<file path="src/rtl/bin_to_bcd.sv">
// -----------------------------------------------------------------------------
// bin_to_bcd
//
// Sequential binary-to-BCD converter using shift-add-3 (double dabble). It
// converts a BIN_W-bit unsigned value into four BCD digits (thousands..units).
// The start/ready/done_tick handshake matches bcd_to_binary, so either block can
// sit behind the same control FSM.
//
// Build option:
//   BIN2BCD_OVF_EN - when defined, adds the ovf output. An input above 9999
//                    sets ovf and saturates the result to 9,9,9,9. When it is
//                    not defined, the result is bin mod 10000 with no error flag.
//
// Parameters:
//   BIN_W      width of the binary operand (4..14)
//
// Ports:
//   clk        system clock, all state updates on the rising edge
//   reset      asynchronous reset, active low (0 = in reset)
//   start      conversion request, sampled only while idle
//   bin        binary operand, captured on the accepted start edge
//   ready      high while idle, i.e. a start would be accepted
//   done_tick  one-cycle pulse; digits are valid here and held afterwards
//   bcd3..bcd0 thousands, hundreds, tens and units digits
//   ovf        operand exceeded 9999 (BIN2BCD_OVF_EN only)
// -----------------------------------------------------------------------------
module bin_to_bcd #(
  parameter int BIN_W = 14
) (
  input  logic             clk,
  input  logic             reset,
  input  logic             start,
  input  logic [BIN_W-1:0] bin,
  output logic             ready,
  output logic             done_tick,
  output logic [3:0]       bcd3,
  output logic [3:0]       bcd2,
  output logic [3:0]       bcd1,
  output logic [3:0]       bcd0
`ifdef BIN2BCD_OVF_EN
  ,
  output logic             ovf
`endif
);

  localparam int CNT_W = $clog2(BIN_W + 1);
  localparam logic [CNT_W-1:0] CNT_LOAD = CNT_W'(BIN_W);
  localparam logic [CNT_W-1:0] CNT_LAST = CNT_W'(1);

  localparam logic [1:0] IDLE = 2'd0;
  localparam logic [1:0] OP   = 2'd1;
  localparam logic [1:0] DONE = 2'd2;

  localparam logic [15:0] BCD_SAT = 16'h9999;

  logic [1:0]       state;
  logic [CNT_W-1:0] cnt;
  logic [BIN_W-1:0] shreg;
  logic [15:0]      bcd;

  logic [15:0]      bcd_adj;
  logic [15:0]      bcd_nxt;
  logic [BIN_W-1:0] shreg_nxt;
  logic             sat;

  // Add 3 to a digit that would become >=10 after the following doubling.
  function automatic logic [3:0] add3(input logic [3:0] d);
    return (d >= 4'd5) ? d + 4'd3 : d;
  endfunction

  function automatic logic [15:0] adjust(input logic [15:0] b);
    return {add3(b[15:12]), add3(b[11:8]), add3(b[7:4]), add3(b[3:0])};
  endfunction

  // Replaces the final shifted digits with 9999 when saturation is requested.
  function automatic logic [15:0] saturate(input logic [15:0] b, input logic s);
    return s ? BCD_SAT : b;
  endfunction

`ifdef BIN2BCD_OVF_EN
  logic ovf_r;
  assign sat = ovf_r;
  assign ovf = ovf_r;
`else
  assign sat = 1'b0;
`endif

  // Adjust-then-shift within one cycle. The top bit of the adjusted thousands
  // digit falls off the end, which is what gives mod-10000 wrap for large inputs.
  always_comb begin
    bcd_adj = adjust(bcd);
    {bcd_nxt, shreg_nxt} = {bcd_adj[14:0], shreg, 1'b0};
  end

  always_ff @(posedge clk or negedge reset) begin
    if (!reset) begin
      state <= IDLE;
      cnt   <= '0;
      shreg <= '0;
      bcd   <= '0;
`ifdef BIN2BCD_OVF_EN
      ovf_r <= 1'b0;
`endif
    end else begin
      case (state)
        IDLE: begin
          if (start) begin
            shreg <= bin;
            bcd   <= '0;
            cnt   <= CNT_LOAD;
            state <= OP;
`ifdef BIN2BCD_OVF_EN
            ovf_r <= (32'(bin) > 32'd9999);
`endif
          end
        end
        OP: begin
          cnt   <= cnt - CNT_LAST;
          shreg <= shreg_nxt;
          if (cnt == CNT_LAST) begin
            // Last shift: saturation is folded in here so DONE already shows it.
            bcd   <= saturate(bcd_nxt, sat);
            state <= DONE;
          end else begin
            bcd   <= bcd_nxt;
          end
        end
        DONE: begin
          state <= IDLE;
        end
        default: begin
          state <= IDLE;
        end
      endcase
    end
  end

  assign ready     = (state == IDLE);
  assign done_tick = (state == DONE);

  assign bcd3 = bcd[15:12];
  assign bcd2 = bcd[11:8];
  assign bcd1 = bcd[7:4];
  assign bcd0 = bcd[3:0];

endmodule

</file>
<file path="config.mk">
export PLATFORM = asap7
export DESIGN_NAME = bin_to_bcd
export DESIGN_NICKNAME = d
export VERILOG_FILES = /design/src/rtl/bin_to_bcd.sv
export SDC_FILE = /design/constraint.sdc
export NUM_CORES = 1
export LEC_CHECK = 0
export ABC_AREA = 0
export BUFFER_PORTS_ARGS = -buffer_cell BUFx2_ASAP7_75t_R
export CORE_ASPECT_RATIO = 1.25
export CORE_MARGIN = 1
export CORE_UTILIZATION = 51
export CORNER = TC
export CTS_CLUSTER_DIAMETER = 15
export DETAILED_ROUTE_END_ITERATION = 10
export GPL_ROUTABILITY_DRIVEN = 0
export GPL_TIMING_DRIVEN = 1
export HOLD_SLACK_MARGIN = 5.0
export PLACE_DENSITY = 0.83
export SLEW_MARGIN = 5
export SYNTH_ARGS = -nofsm -noshare
export SYNTH_HDL_FRONTEND = slang
export SYNTH_SLANG_ARGS = --single-unit
export TNS_END_PERCENT = 10
</file>
<file path="constraint.sdc">
# times in ps, capacitances in fF
create_clock -name clk -period 230 [get_ports clk]
set_clock_uncertainty 15 [all_clocks]
set_input_delay 34.5 -clock clk [delete_from_list [all_inputs] [get_ports clk]]
set_output_delay 34.5 -clock clk [all_outputs]
set_load 1 [all_outputs]
</file>
-- Word-level counts from Yosys, hierarchy flattened
Cells that the tools add are included.
- flip-flop bits (word level): 36
- input bits: 17
- logic and storage cells: 35
- output and inout port bits: 18
- multiplexer cells: 13
- reductions and logical operators: 4
- add/sub/neg operators: 5
- equality and inequality tests: 5
- $lt $le $gt $ge: 4
- operators by type and width (operator ; number):
    case mux 16 bit (2 select lines) ; 1
    case mux 14 bit (2 select lines) ; 1
    greater-or-equal comparator 4 x 3 -> 1 bit (second input constant) ; 4
    two-way mux 16 bit ; 1
    two-way mux 4 bit ; 4
    two-way mux 14 bit ; 1
    adder 4 x 2 -> 4 bit (second input constant) ; 3
    case mux 4 bit (2 select lines) ; 1
    == test 4 x 1 -> 1 bit (second input constant) ; 1
    two-way mux 2 bit ; 2
    inequality test 2 bit (second input constant) ; 2
    case mux 2 bit (2 select lines) ; 1
    AND reduction 2 bit ; 2
    subtractor 4 x 1 -> 4 bit (second input constant) ; 1
    adder 3 x 2 -> 3 bit (second input constant) ; 1
    two-way mux 3 bit ; 1
    == test 2 x 1 -> 1 bit (second input constant) ; 1
    == test 2 bit (second input constant) ; 1
    zero test 2 bit ; 1
    nonzero test 2 bit ; 1

-- Logic depth before layout (Yosys ltp)
Gate-level depths: netlist of run 1.
- depth after elaboration: 3
- mapped depth: 6

-- Least setup slack after synthesis of run 1
No wires, ideal clock.
- path type: reg-to-reg
- start point: register state[0]
- end point: register shreg[10]
- library setup time: 25.8 ps
- cell stages (with the launch flop): 6
- data arrival time: 201.0 ps
- slack: -11.8 ps
- path through: DFFASRHQNx1 -> INVx3 -> AND2x2 -> BUFx2 -> OA211x2 -> AOI21x1
- word-level cells in the longest chain between the ends: 3
- RTL lines (element ; line ; source):
    start: declaration ; 56 ; logic [1:0] state;
    start signal: assignment ; 97 ; state <= IDLE;
    start signal: assignment ; 111 ; state <= OP;
    start signal: assignment ; 123 ; state <= DONE;
    == test 2 x 1 -> 1 bit or zero test 2 bit (tied branches) ; 105 ; case (state)
    nonzero test 2 bit (no source line) or inequality test 2 bit (tied branches) ; - ;
    AND reduction 2 bit (no source line) ; - ;
    end signal: assignment ; 108 ; shreg <= bin;
    end signal: assignment ; 119 ; shreg <= shreg_nxt;
    end: declaration ; 58 ; logic [BIN_W-1:0] shreg;
Parallel ways exist; a longest one is shown, timed or not.
A chain may end at the register's enable or synchronous reset.

-- Worst setup path after layout of run 1
- start point: register state[1]
- end point: register shreg[12]
The elaborated chain is that of the path after synthesis.

==> metrics.md, run 1 <==
| Metric | Value |
|---|---|
| Status | finished, violations left |
| Failing checks | setup timing |
| Die area | approximately 91 µm² |
| Synth area leader | DFFASRHQNx1 |
| M4 WL | between 50 and 60 µm |
| Max FO, Critical Path | 13 |
| Total gr overflow | 0 |
| CTS H-tree depth | 2 |
| Sequential element share of the synthesized area | approximately 47% |
| Syn avg cell area | between 0.1 and 0.15 µm² |
| Final Hold Violating Endpoints | 0 |
| Worst Setup Start Kind | flop |
| Relative slew margins | between 40% and 50% |
| Residual DRC | 0 |
| Nets@finish | 323 |
| Starting Density | 53.44% |
| Avg WL per Cell | around 1.6 µm |
| Area grow syn2layout | 33.47% |
| Final wirelength | 599 µm |
| Core Area | 53.80 µm² |
| Peak VDD IR | roughly 7500 µV |
| Layout Cell Area excl Fill | around 38 µm² |
| Area contributors post-synth | DFFASRHQNx1 (47%), OA211x2 (6.9%), AO21x1 (6.4%) |
| N_diodes | 0 |
| Cell breakdown of the critical path | BUFx3, INVx3, BUFx4f, OR3x1, OA211x2, AOI21x1 |
| Fmax | ~4100 MHz |
| Ys async rst share | 100.0% |
| List of most frequent post-synthesis cells | INVx1 (38), DFFASRHQNx1 (36), AO21x1 (21) |
| Global-route wire length before repair | 984 µm |
| Synth Flop Type | DFFASRHQNx1 |
| Syn Inst Count | ~210 |
| Critical path class | flop to flop |
| Crit path required time | 250 ps |
| Share of layout cells above drive strength 1 | around two fifths |
| Max incr delay on CP | between 60 and 70 ps |
| Static Leak | around 0.028 µW |
| Clk buf depth | 2 |
| Clk sinks | 36 |
| Fin. max-slew vios | 0 |
| Crit share post-route | 106.2% |
| Drt first pass iters | 4 |
| Tot GR Track Use | under 10% |
| Wire length on M2 | 201 µm |
| Port buffer count | 34 |
| Root buf cell | BUFx2 |
| Synth cell types | 26 |
| Rows | 30 |
| Vias in the first global route | about 2200 |
| Fill count | roughly 280 |
| Final cell utilization of the core | just over 70% |
| CP delay by family, top | flip-flops |
| Post-Place Cell Area | ~35 µm² |
| Via Count | between 2000 and 2500 |
| Max-cap viol count | 0 |
| HPWL after DPL | just over 400 µm |
| Crit path buf inv count | 3 |
| Min-delay worst type | primary input to async pin |
| CP Capture Type | flop |
| DRT iter0 DRCs | 55 |
| Slew @ Worst Pin | approximately 160 ps |
| Post-route minimum period | about 240 ps |
| Share of the synthesized area in the top cell type | between 40% and 50% |
| Synth Warn # | 1 |
| Pin count of the biggest net entering global routing | 37 |
| Clock Latency Late Sink | approximately 53 ps |
| M3 Wirelength | 320 µm |
| Worst-path clk slew | approximately 35 ps |
| I/O Pins | 35 |
| PD cells | ~32000 mW/mm² |
| CTS tree | done |
| DIE WIDTH | between 8 and 9 µm |
| CTS buffer count | 5 |
| Die height | a little over 10 µm |
| CP arrival | 265 ps |
| Most common cell in the netlist | INVx1 |
| Post-route ant nets | 0 |
| Vias per inst | 6.368 |
| Synth Register Bits | 36 |
| WHS | 5.273 ps |
| RSZ-0062 raised after global routing | true |
| Post-Syn Area | 28.75 µm² |
| Final WS setup | -14.22 ps |
| Slowest CP cell | DFFASRHQNx1 |
| Setup violations, final | 22 |
## final timing paths
| check | start | end | slack [ps] | cells after the start |
|---|---|---|---|---|
| worst max-delay path | state[1]$_DFFE_PN0P_ | shreg[12]$_DFFE_PN0P_ | -14 | 6 |
| worst min-delay path | reset | shreg[0]$_DFFE_PN0P_ | 5 | 2 |
| worst max register to register | state[1]$_DFFE_PN0P_ | shreg[12]$_DFFE_PN0P_ | -14 | 6 |
| worst min register to register | shreg[8]$_DFFE_PN0P_ | shreg[8]$_DFFE_PN0P_ | 40 | 1 |
| max in group asynchronous | reset | bcd[6]$_DFFE_PN0P_ | 159 | 2 |
| min in group clk | start | cnt[1]$_DFFE_PN0P_ | 9 | 3 |
## area by class of cell
type / instances / area (µm²) / share of cell area, %
clock buffer: 8 / 0.9477 / 2.470
inverter: 40 / 1.954 / 5.091
multi-input combinational: 117 / 12.36 / 32.22
sequential: 36 / 13.65 / 35.56
tap: 60 / 1.750 / 4.559
tie: 36 / 1.575 / 4.103
timing repair buffer: 70 / 6.138 / 16.00
## power by group
group	switching, µW	internal [µW]	total [µW]
combinational	294	400	694
sequential	104	304	408
clock	62.2	72.9	135
## state kept, by name (all words and copies together) (netlist names)
signal and cells:
cnt 4, bcd 16, state 2, shreg 14
## kinds of logic (layout without fill, tap and decap cells)
logic type	Yosys count	after routing	synth area share, %
XOR/XNOR	4	4	2.231
flip-flops	36	36	47.46
AND/OR/NAND/NOR	41	41	12.83
other	1	36	0.1521
buffers and inverters	51	118	9.787
AO/OA/AOI/OAI	72	72	27.54
## worst register-to-register path, delay by kind of cell (launching register included)
kind | cells | stage delay [ps]
AOI/OAI and AO/OA | 2 | 52
buffers and inverters | 3 | 60
DFF | 1 | 69
and+or+nand+nor | 1 | 32
## repair_timing
item	CTS	global route
hold endpoints to repair	52	0
endpoints found under the setup margin	28	48
setup buffers	6	0
pin swaps	4	11
hold buffers	17	0
resized for setup	25	12
cloned	0	0
## metrics by stage
step	instances	total power (µW)	setup WS (ps)	setup TNS [ps]
CTS	367	1228	-14.73	-187.8
detailed placement	336	1050	-1.051	-1.681
floorplan	240	918.9	-9.881	-125.0
global route	367	1282	-22.44	-415.7
global placement	336	1039	4.143	0
finish	367	1238	-14.22	-191.8
## layer usage
layer	up-vias	share of wire [%]	GRT usage (%)
M7	-	0	0
M6	0	0	0
M5	0	2.8	2.407
M4	20	9.8	2.432
M3	160	53	17.44
M2	1274	34	18.16
M1	883	-	-
## layout by cell type, fill, tap and decap left out, types with 2 or more instances in the layout
cell / netlist / routed
AO21x1: 21 / 21
AND2x2: 4 / 2
XNOR2x2: 4 / 4
BUFx2: 7 / 38
OA21x2: 3 / 3
BUFx6f: 2 / 8
AO32x1: 12 / 12
INVx1: 38 / 28
NAND2x1: 6 / 6
AND2x4: 0 / 2
OA211x2: 17 / 17
INVx3: 2 / 2
DFFASRHQNx1: 36 / 36
AO221x1: 4 / 4
AOI21x1: 12 / 12
OR3x1: 12 / 12
TIEHIx1: 1 / 36
AND3x1: 7 / 7
NOR2x1: 6 / 6
INVx2: 0 / 10
AND4x1: 4 / 4
BUFx10: 0 / 2
BUFx3: 1 / 28
(Power assumes the default switching activity.)
==> run 2: changes to the inputs <==
==> constraint.sdc (replaced) <==
# times in ps, capacitances in fF
create_clock -name clk -period 230 [get_ports clk]
set_clock_uncertainty 15 [all_clocks]
set_input_delay 23 -clock clk [delete_from_list [all_inputs] [get_ports clk]]
set_output_delay 23 -clock clk [all_outputs]
set_load 1 [all_outputs]
==> metrics.md, run 2 (synthesized netlist as in run 1, its figures left out) <==
| Metric | Value |
|---|---|
| Status | finished, violations left |
| Failing checks | setup timing |
| Starting Density | 53.44% |
| CP arrival | between 200 and 300 ps |
| DIE WIDTH | between 8 and 9 µm |
| Biggest register | bcd |
| Wire length on M2 | ~200 µm |
| Min-delay worst type | primary input to flop |
| Max-cap viol count | 0 |
| Commonest cells after routing, fill and taps aside | BUFx2 (63), DFFASRHQNx1 (36), TIEHIx1 (36), INVx1 (34), AO21x1 (21) |
| Peak VDD IR | slightly above 7000 µV |
| Worst Setup Start Kind | flop |
| CP Capture Type | flop |
| Setup violations, final | 25 |
| Crit path required time | roughly 250 ps |
| Final Hold Violating Endpoints | 0 |
| Max FO, Critical Path | 8 |
| Residual DRC | 0 |
| Post-route ant nets | 0 |
| Fin cells | 379 |
| Placed Cells | approximately 340 |
| Via Count | approximately 2400 |
| Max reg flops | 16 |
| Top Registers | bcd x16, shreg x14, cnt x4 |
| Fill count | between 200 and 300 |
| Layout Cell Area excl Fill | between 30 and 40 µm² |
| Vias per inst | roughly 6.4 |
| Clk buf depth | 2 |
| Avg WL per Cell | about 1.6 µm |
| Crit share post-route | 103.8% |
| Static Leak | 0.02868 µW |
| Setup TNS | -123.6 ps |
| Final cell utilization of the core | around 73% |
| Total gr overflow | 0 |
| Grt M2 use | about 18% |
| Drt first pass iters | 4 |
| Critical path class | flop to flop |
| Share of layout cells above drive strength 1 | ~40% |
| Busiest metal layer after global routing | M2 |
| Clock Latency Late Sink | between 50 and 60 ps |
| Worst-path clk slew | roughly 33 ps |
| Final wirelength | between 600 and 700 µm |
| N_diodes | 0 |
| Cell breakdown of the critical path | BUFx6f, BUFx3, OR3x1, OA211x2, AOI21x1 |
| Global-route wire length before repair | around 1000 µm |
| Vias in the first global route | between 2000 and 2500 |
| Slowest CP cell | DFFASRHQNx1 |
| Grt M3 use | 17.88% |
| CTS buffer count | 5 |
| PD cells | ~32000 mW/mm² |
| Area grow syn2layout | 36.10% |
| CTS H-tree depth | 2 |
| DRT iter0 DRCs | 77 |
| Nets@finish | roughly 340 |
| Die height | a little over 10 µm |
| I/O Pins | 35 |
| Die area | a little over 90 µm² |
| M4 WL | ~66 µm |
| RSZ-0062 raised after global routing | true |
| WHS | 6.704 ps |
| HPWL after DPL | about 400 µm |
| Port buffer count | 34 |
| Commonest non-fill, non-tap cell in the layout | BUFx2 |
| Slew @ Worst Pin | approximately 160 ps |
| Core Area | ~54 µm² |
| M3 Wirelength | between 300 and 400 µm |
| Root buf cell | BUFx2 |
| Post-Place Cell Area | between 30 and 40 µm² |
| Post-route minimum period | 238.8 ps |
| GR Layer Usage M4 | 2.703% |
| Pin count of the biggest net entering global routing | 37 |
| Relative slew margins | around half |
| CTS tree | done |
| Tot GR Track Use | between 8 and 9% |
| Rows | 30 |
| Fin. max-slew vios | 0 |
| Final WS setup | -8.799 ps |
| Fmax | approximately 4200 MHz |
| Clk sinks | 36 |
| Max incr delay on CP | around 77 ps |
[run 2: cell types whose count changed in the layout (fill, tap and decap cells not counted)]
cell    change
AND2x4      +1
INVx1       +6
BUFx6f      +2
BUFx4f      -1
BUFx3      -15
AND2x2      -1
OA21x2      +1
INVx2       -6
BUFx2      +25
[run 2: layout make-up]
class / count / area, µm² / share of cell area [%]
sequential: 36 / 13.65 / 34.87
multi-input combinational: 118 / 12.52 / 32.00
timing repair buffer: 81 / 6.823 / 17.44
inverter: 40 / 1.866 / 4.769
tap: 60 / 1.750 / 4.471
tie: 36 / 1.575 / 4.024
clock buffer: 8 / 0.9477 / 2.422
[run 2: final timing paths]
| path | start | cells past startpoint | to | slack, ps |
|---|---|---|---|---|
| min in group asynchronous | reset | 3 | shreg[3]$_DFFE_PN0P_ | 9 |
| max in group asynchronous | reset | 3 | bcd[6]$_DFFE_PN0P_ | 153 |
| min reg2reg | shreg[8]$_DFFE_PN0P_ | 1 | shreg[8]$_DFFE_PN0P_ | 39 |
| min | bin[4] | 5 | shreg[4]$_DFFE_PN0P_ | 7 |
| max reg2reg | state[0]$_DFFE_PN0P_ | 5 | shreg[12]$_DFFE_PN0P_ | -9 |
| max | state[0]$_DFFE_PN0P_ | 5 | shreg[12]$_DFFE_PN0P_ | -9 |
[run 2: worst max-delay path, delay by kind of cell, from the launching register on]
kind | cells | cell delay [ps]
compound gates | 2 | 52
simple gates | 1 | 28
flops | 1 | 77
buf+inv | 2 | 51
[run 2: routing by layer]
metal,vias up,part of all wire [%]
M1,909,-
M2,1321,33
M3,179,53
M4,20,11
M5,0,2.9
M6,0,0
M7,-,0
[run 2: per-stage QoR]
stage               total power (µW)  setup slack (ps)
floorplan                      918.9            -9.881
global placement                1039             4.143
detailed placement              1050            -1.051
CTS                             1232            -8.293
global route                    1280            -13.57
finish                          1237            -8.799
[run 2: what timing repair did]
action	in CTS	in global routing
setup endpoints to repair	17	37
cloned	1	0
resized for setup	10	8
endpoints found under the hold margin	52	2
setup buffers	7	0
pin swaps	12	3
hold buffers	25	2
[run 2: report_power, final]
part	total [µW]	switching (µW)	internal, µW
logic	697	297	400
registers	405	101	304
clock network	136	62.7	72.9
==> run 3: changes to the inputs <==
--- a/config.mk
+++ b/config.mk
@@ -6,7 +6,7 @@
 export NUM_CORES = 1
 export LEC_CHECK = 0
 export ABC_AREA = 0
-export BUFFER_PORTS_ARGS = -buffer_cell BUFx2_ASAP7_75t_R
+export BUFFER_PORTS_ARGS = -buffer_cell BUFx4_ASAP7_75t_R
 export CORE_ASPECT_RATIO = 1.25
 export CORE_MARGIN = 1
 export CORE_UTILIZATION = 51
==> metrics.md, run 3 (synthesized netlist as in run 1, its figures left out) <==
| Metric | Value |
|---|---|
| Status | finished, violations left |
| Failing checks | setup timing |
| Top cell by count, worst path | BUFx6f |
| Via Count | 2356 |
| Total gr overflow | 0 |
| DIE WIDTH | between 8 and 9 µm |
| Max reg flops | 16 |
| Final wirelength | roughly 600 µm |
| M3 Wirelength | roughly 310 µm |
| Worst Setup Start Kind | flop |
| Crit share post-route | 104.1% |
| Pin count of the biggest net entering global routing | 37 |
| Starting Density | a little over half |
| CP delay by family, top | buffers and inverters |
| Clk sinks | 36 |
| CP arrival | 261 ps |
| Layout Cell Area excl Fill | between 30 and 40 µm² |
| CTS buffer count | 5 |
| PD cells | 31560 mW/mm² |
| Crit path buf inv count | 4 |
| Top Registers | bcd x16, shreg x14, cnt x4 |
| Post-Place Cell Area | roughly 36 µm² |
| Fin. max-slew vios | 0 |
| Static Leak | ~0.030 µW |
| Crit path required time | between 200 and 300 ps |
| Die area | 90.58 µm² |
| Max FO, Critical Path | 11 |
| Final Hold Violating Endpoints | 0 |
| Wire length on M2 | 225 µm |
| Final cell utilization of the core | roughly 74% |
| Port buffer count | 34 |
| Max-cap viol count | 0 |
| RSZ-0062 raised after global routing | true |
| Fmax | 4177 MHz |
| Area grow syn2layout | 38.13% |
| Hold wc startpoint | bin[11] |
| DRT iter0 DRCs | 60 |
| Slew @ Worst Pin | 164.6 ps |
| Biggest register | bcd |
| Post-route ant nets | 0 |
| Final WS setup | -9.380 ps |
| M4 WL | 52 µm |
| Vias in the first global route | about 2300 |
| Setup TNS | -162.5 ps |
| Slowest CP cell | DFFASRHQNx1 |
| Global-route wire length before repair | ~1000 µm |
| Core Area | 53.80 µm² |
| Worst-path clk slew | about 36 ps |
| Tot GR Track Use | 8.287% |
| RR Startpoint | state[0]$_DFFE_PN0P_ |
| Setup violations, final | 30 |
| Drt first pass iters | 3 |
| Peak VDD IR | about 6300 µV |
| Min-delay worst type | primary input to flop |
| Rows | 30 |
| Vias per inst | roughly 6.3 |
| CTS tree | done |
| WHS | ~12 ps |
| N_diodes | 0 |
| Root buf cell | BUFx2 |
| Residual DRC | 0 |
| Clk buf depth | 2 |
| Cell breakdown of the critical path | BUFx3, INVx4, BUFx6f, OAI21x1, BUFx6f, AO32x1 |
| Post-route minimum period | between 200 and 250 ps |
| Nets@finish | between 300 and 400 |
| Clock Latency Late Sink | between 50 and 60 ps |
| Max incr delay on CP | 69 ps |
| CTS H-tree depth | 2 |
| Relative slew margins | 48.57% |
| Commonest cells after routing, fill and taps aside | DFFASRHQNx1 (36), TIEHIx1 (36), INVx1 (28), BUFx2 (24), BUFx4 (23) |
| HPWL after DPL | 397.3 µm |
| Crit path from | state[0]$_DFFE_PN0P_ |
| CP Capture Type | flop |
| Die height | 10.39 µm |
| I/O Pins | 35 |
| Avg WL per Cell | between 1.5 and 2 µm |
| Critical path class | flop to flop |
| Share of layout cells above drive strength 1 | about two fifths |
-- run 3: repair_timing --
action,CTS,global route
hold endpoints to repair,52,0
setup endpoints to repair,10,48
gates resized for setup,13,23
setup buffers,6,2
pin swaps,18,2
cloned,0,1
hold buffers,19,0
-- run 3: final cells by class --
| type | count | area [µm²] |
|---|---|---|
| clock buffers | 7 | 0.7144 |
| inverters | 40 | 2.012 |
| tie cells | 36 | 1.575 |
| repair buffers | 75 | 7.523 |
| well taps | 60 | 1.750 |
| flip-flops and latches | 36 | 13.65 |
| multi-input cells | 117 | 12.42 |
| clock inverters | 1 | 0.07290 |
| fillers | 277 | 14.08 |
-- run 3: per-stage QoR --
step,instances,setup WS (ps),power [µW]
2_1_floorplan,240,-9.881,918.9
3_3_place_gp,336,5.019,1067
3_5_place_dp,336,1.294,1076
4_1_cts,369,-11.78,1221
5_1_grt,372,-15.07,1297
6_report,372,-9.380,1253
-- run 3: worst register-to-register path, stage by stage (launching register included) --
cell         delay, ps
DFFASRHQNx1         69
BUFx3               26
INVx4                9
BUFx6f              18
OAI21x1             27
BUFx6f              33
AO32x1              28
-- run 3: report_power, final --
part           leakage [µW]  internal, µW  switching, µW
sequential          0.00607           304            102
clock              0.000895          52.9           62.8
combinational        0.0235           428            303
-- run 3: path summary, 6_finish.rpt --
kind	end	slack [ps]	cells after the start
max reg2reg	shreg[0]$_DFFE_PN0P_	-9	6
min	shreg[11]$_DFFE_PN0P_	12	5
max	shreg[0]$_DFFE_PN0P_	-9	6
min reg2reg	shreg[11]$_DFFE_PN0P_	41	1
max in group asynchronous	bcd[1]$_DFFE_PN0P_	148	3
min in group asynchronous	shreg[4]$_DFFE_PN0P_	15	3
-- run 3: per-layer routing --
| layer | share of wire [%] | track usage, % |
|---|---|---|
| M7 | 0 | 0 |
| M5 | 2.5 | 2.222 |
| M3 | 51 | 17.26 |
| M4 | 8.6 | 2.703 |
| M2 | 37 | 18.16 |
| M6 | 0 | 0 |
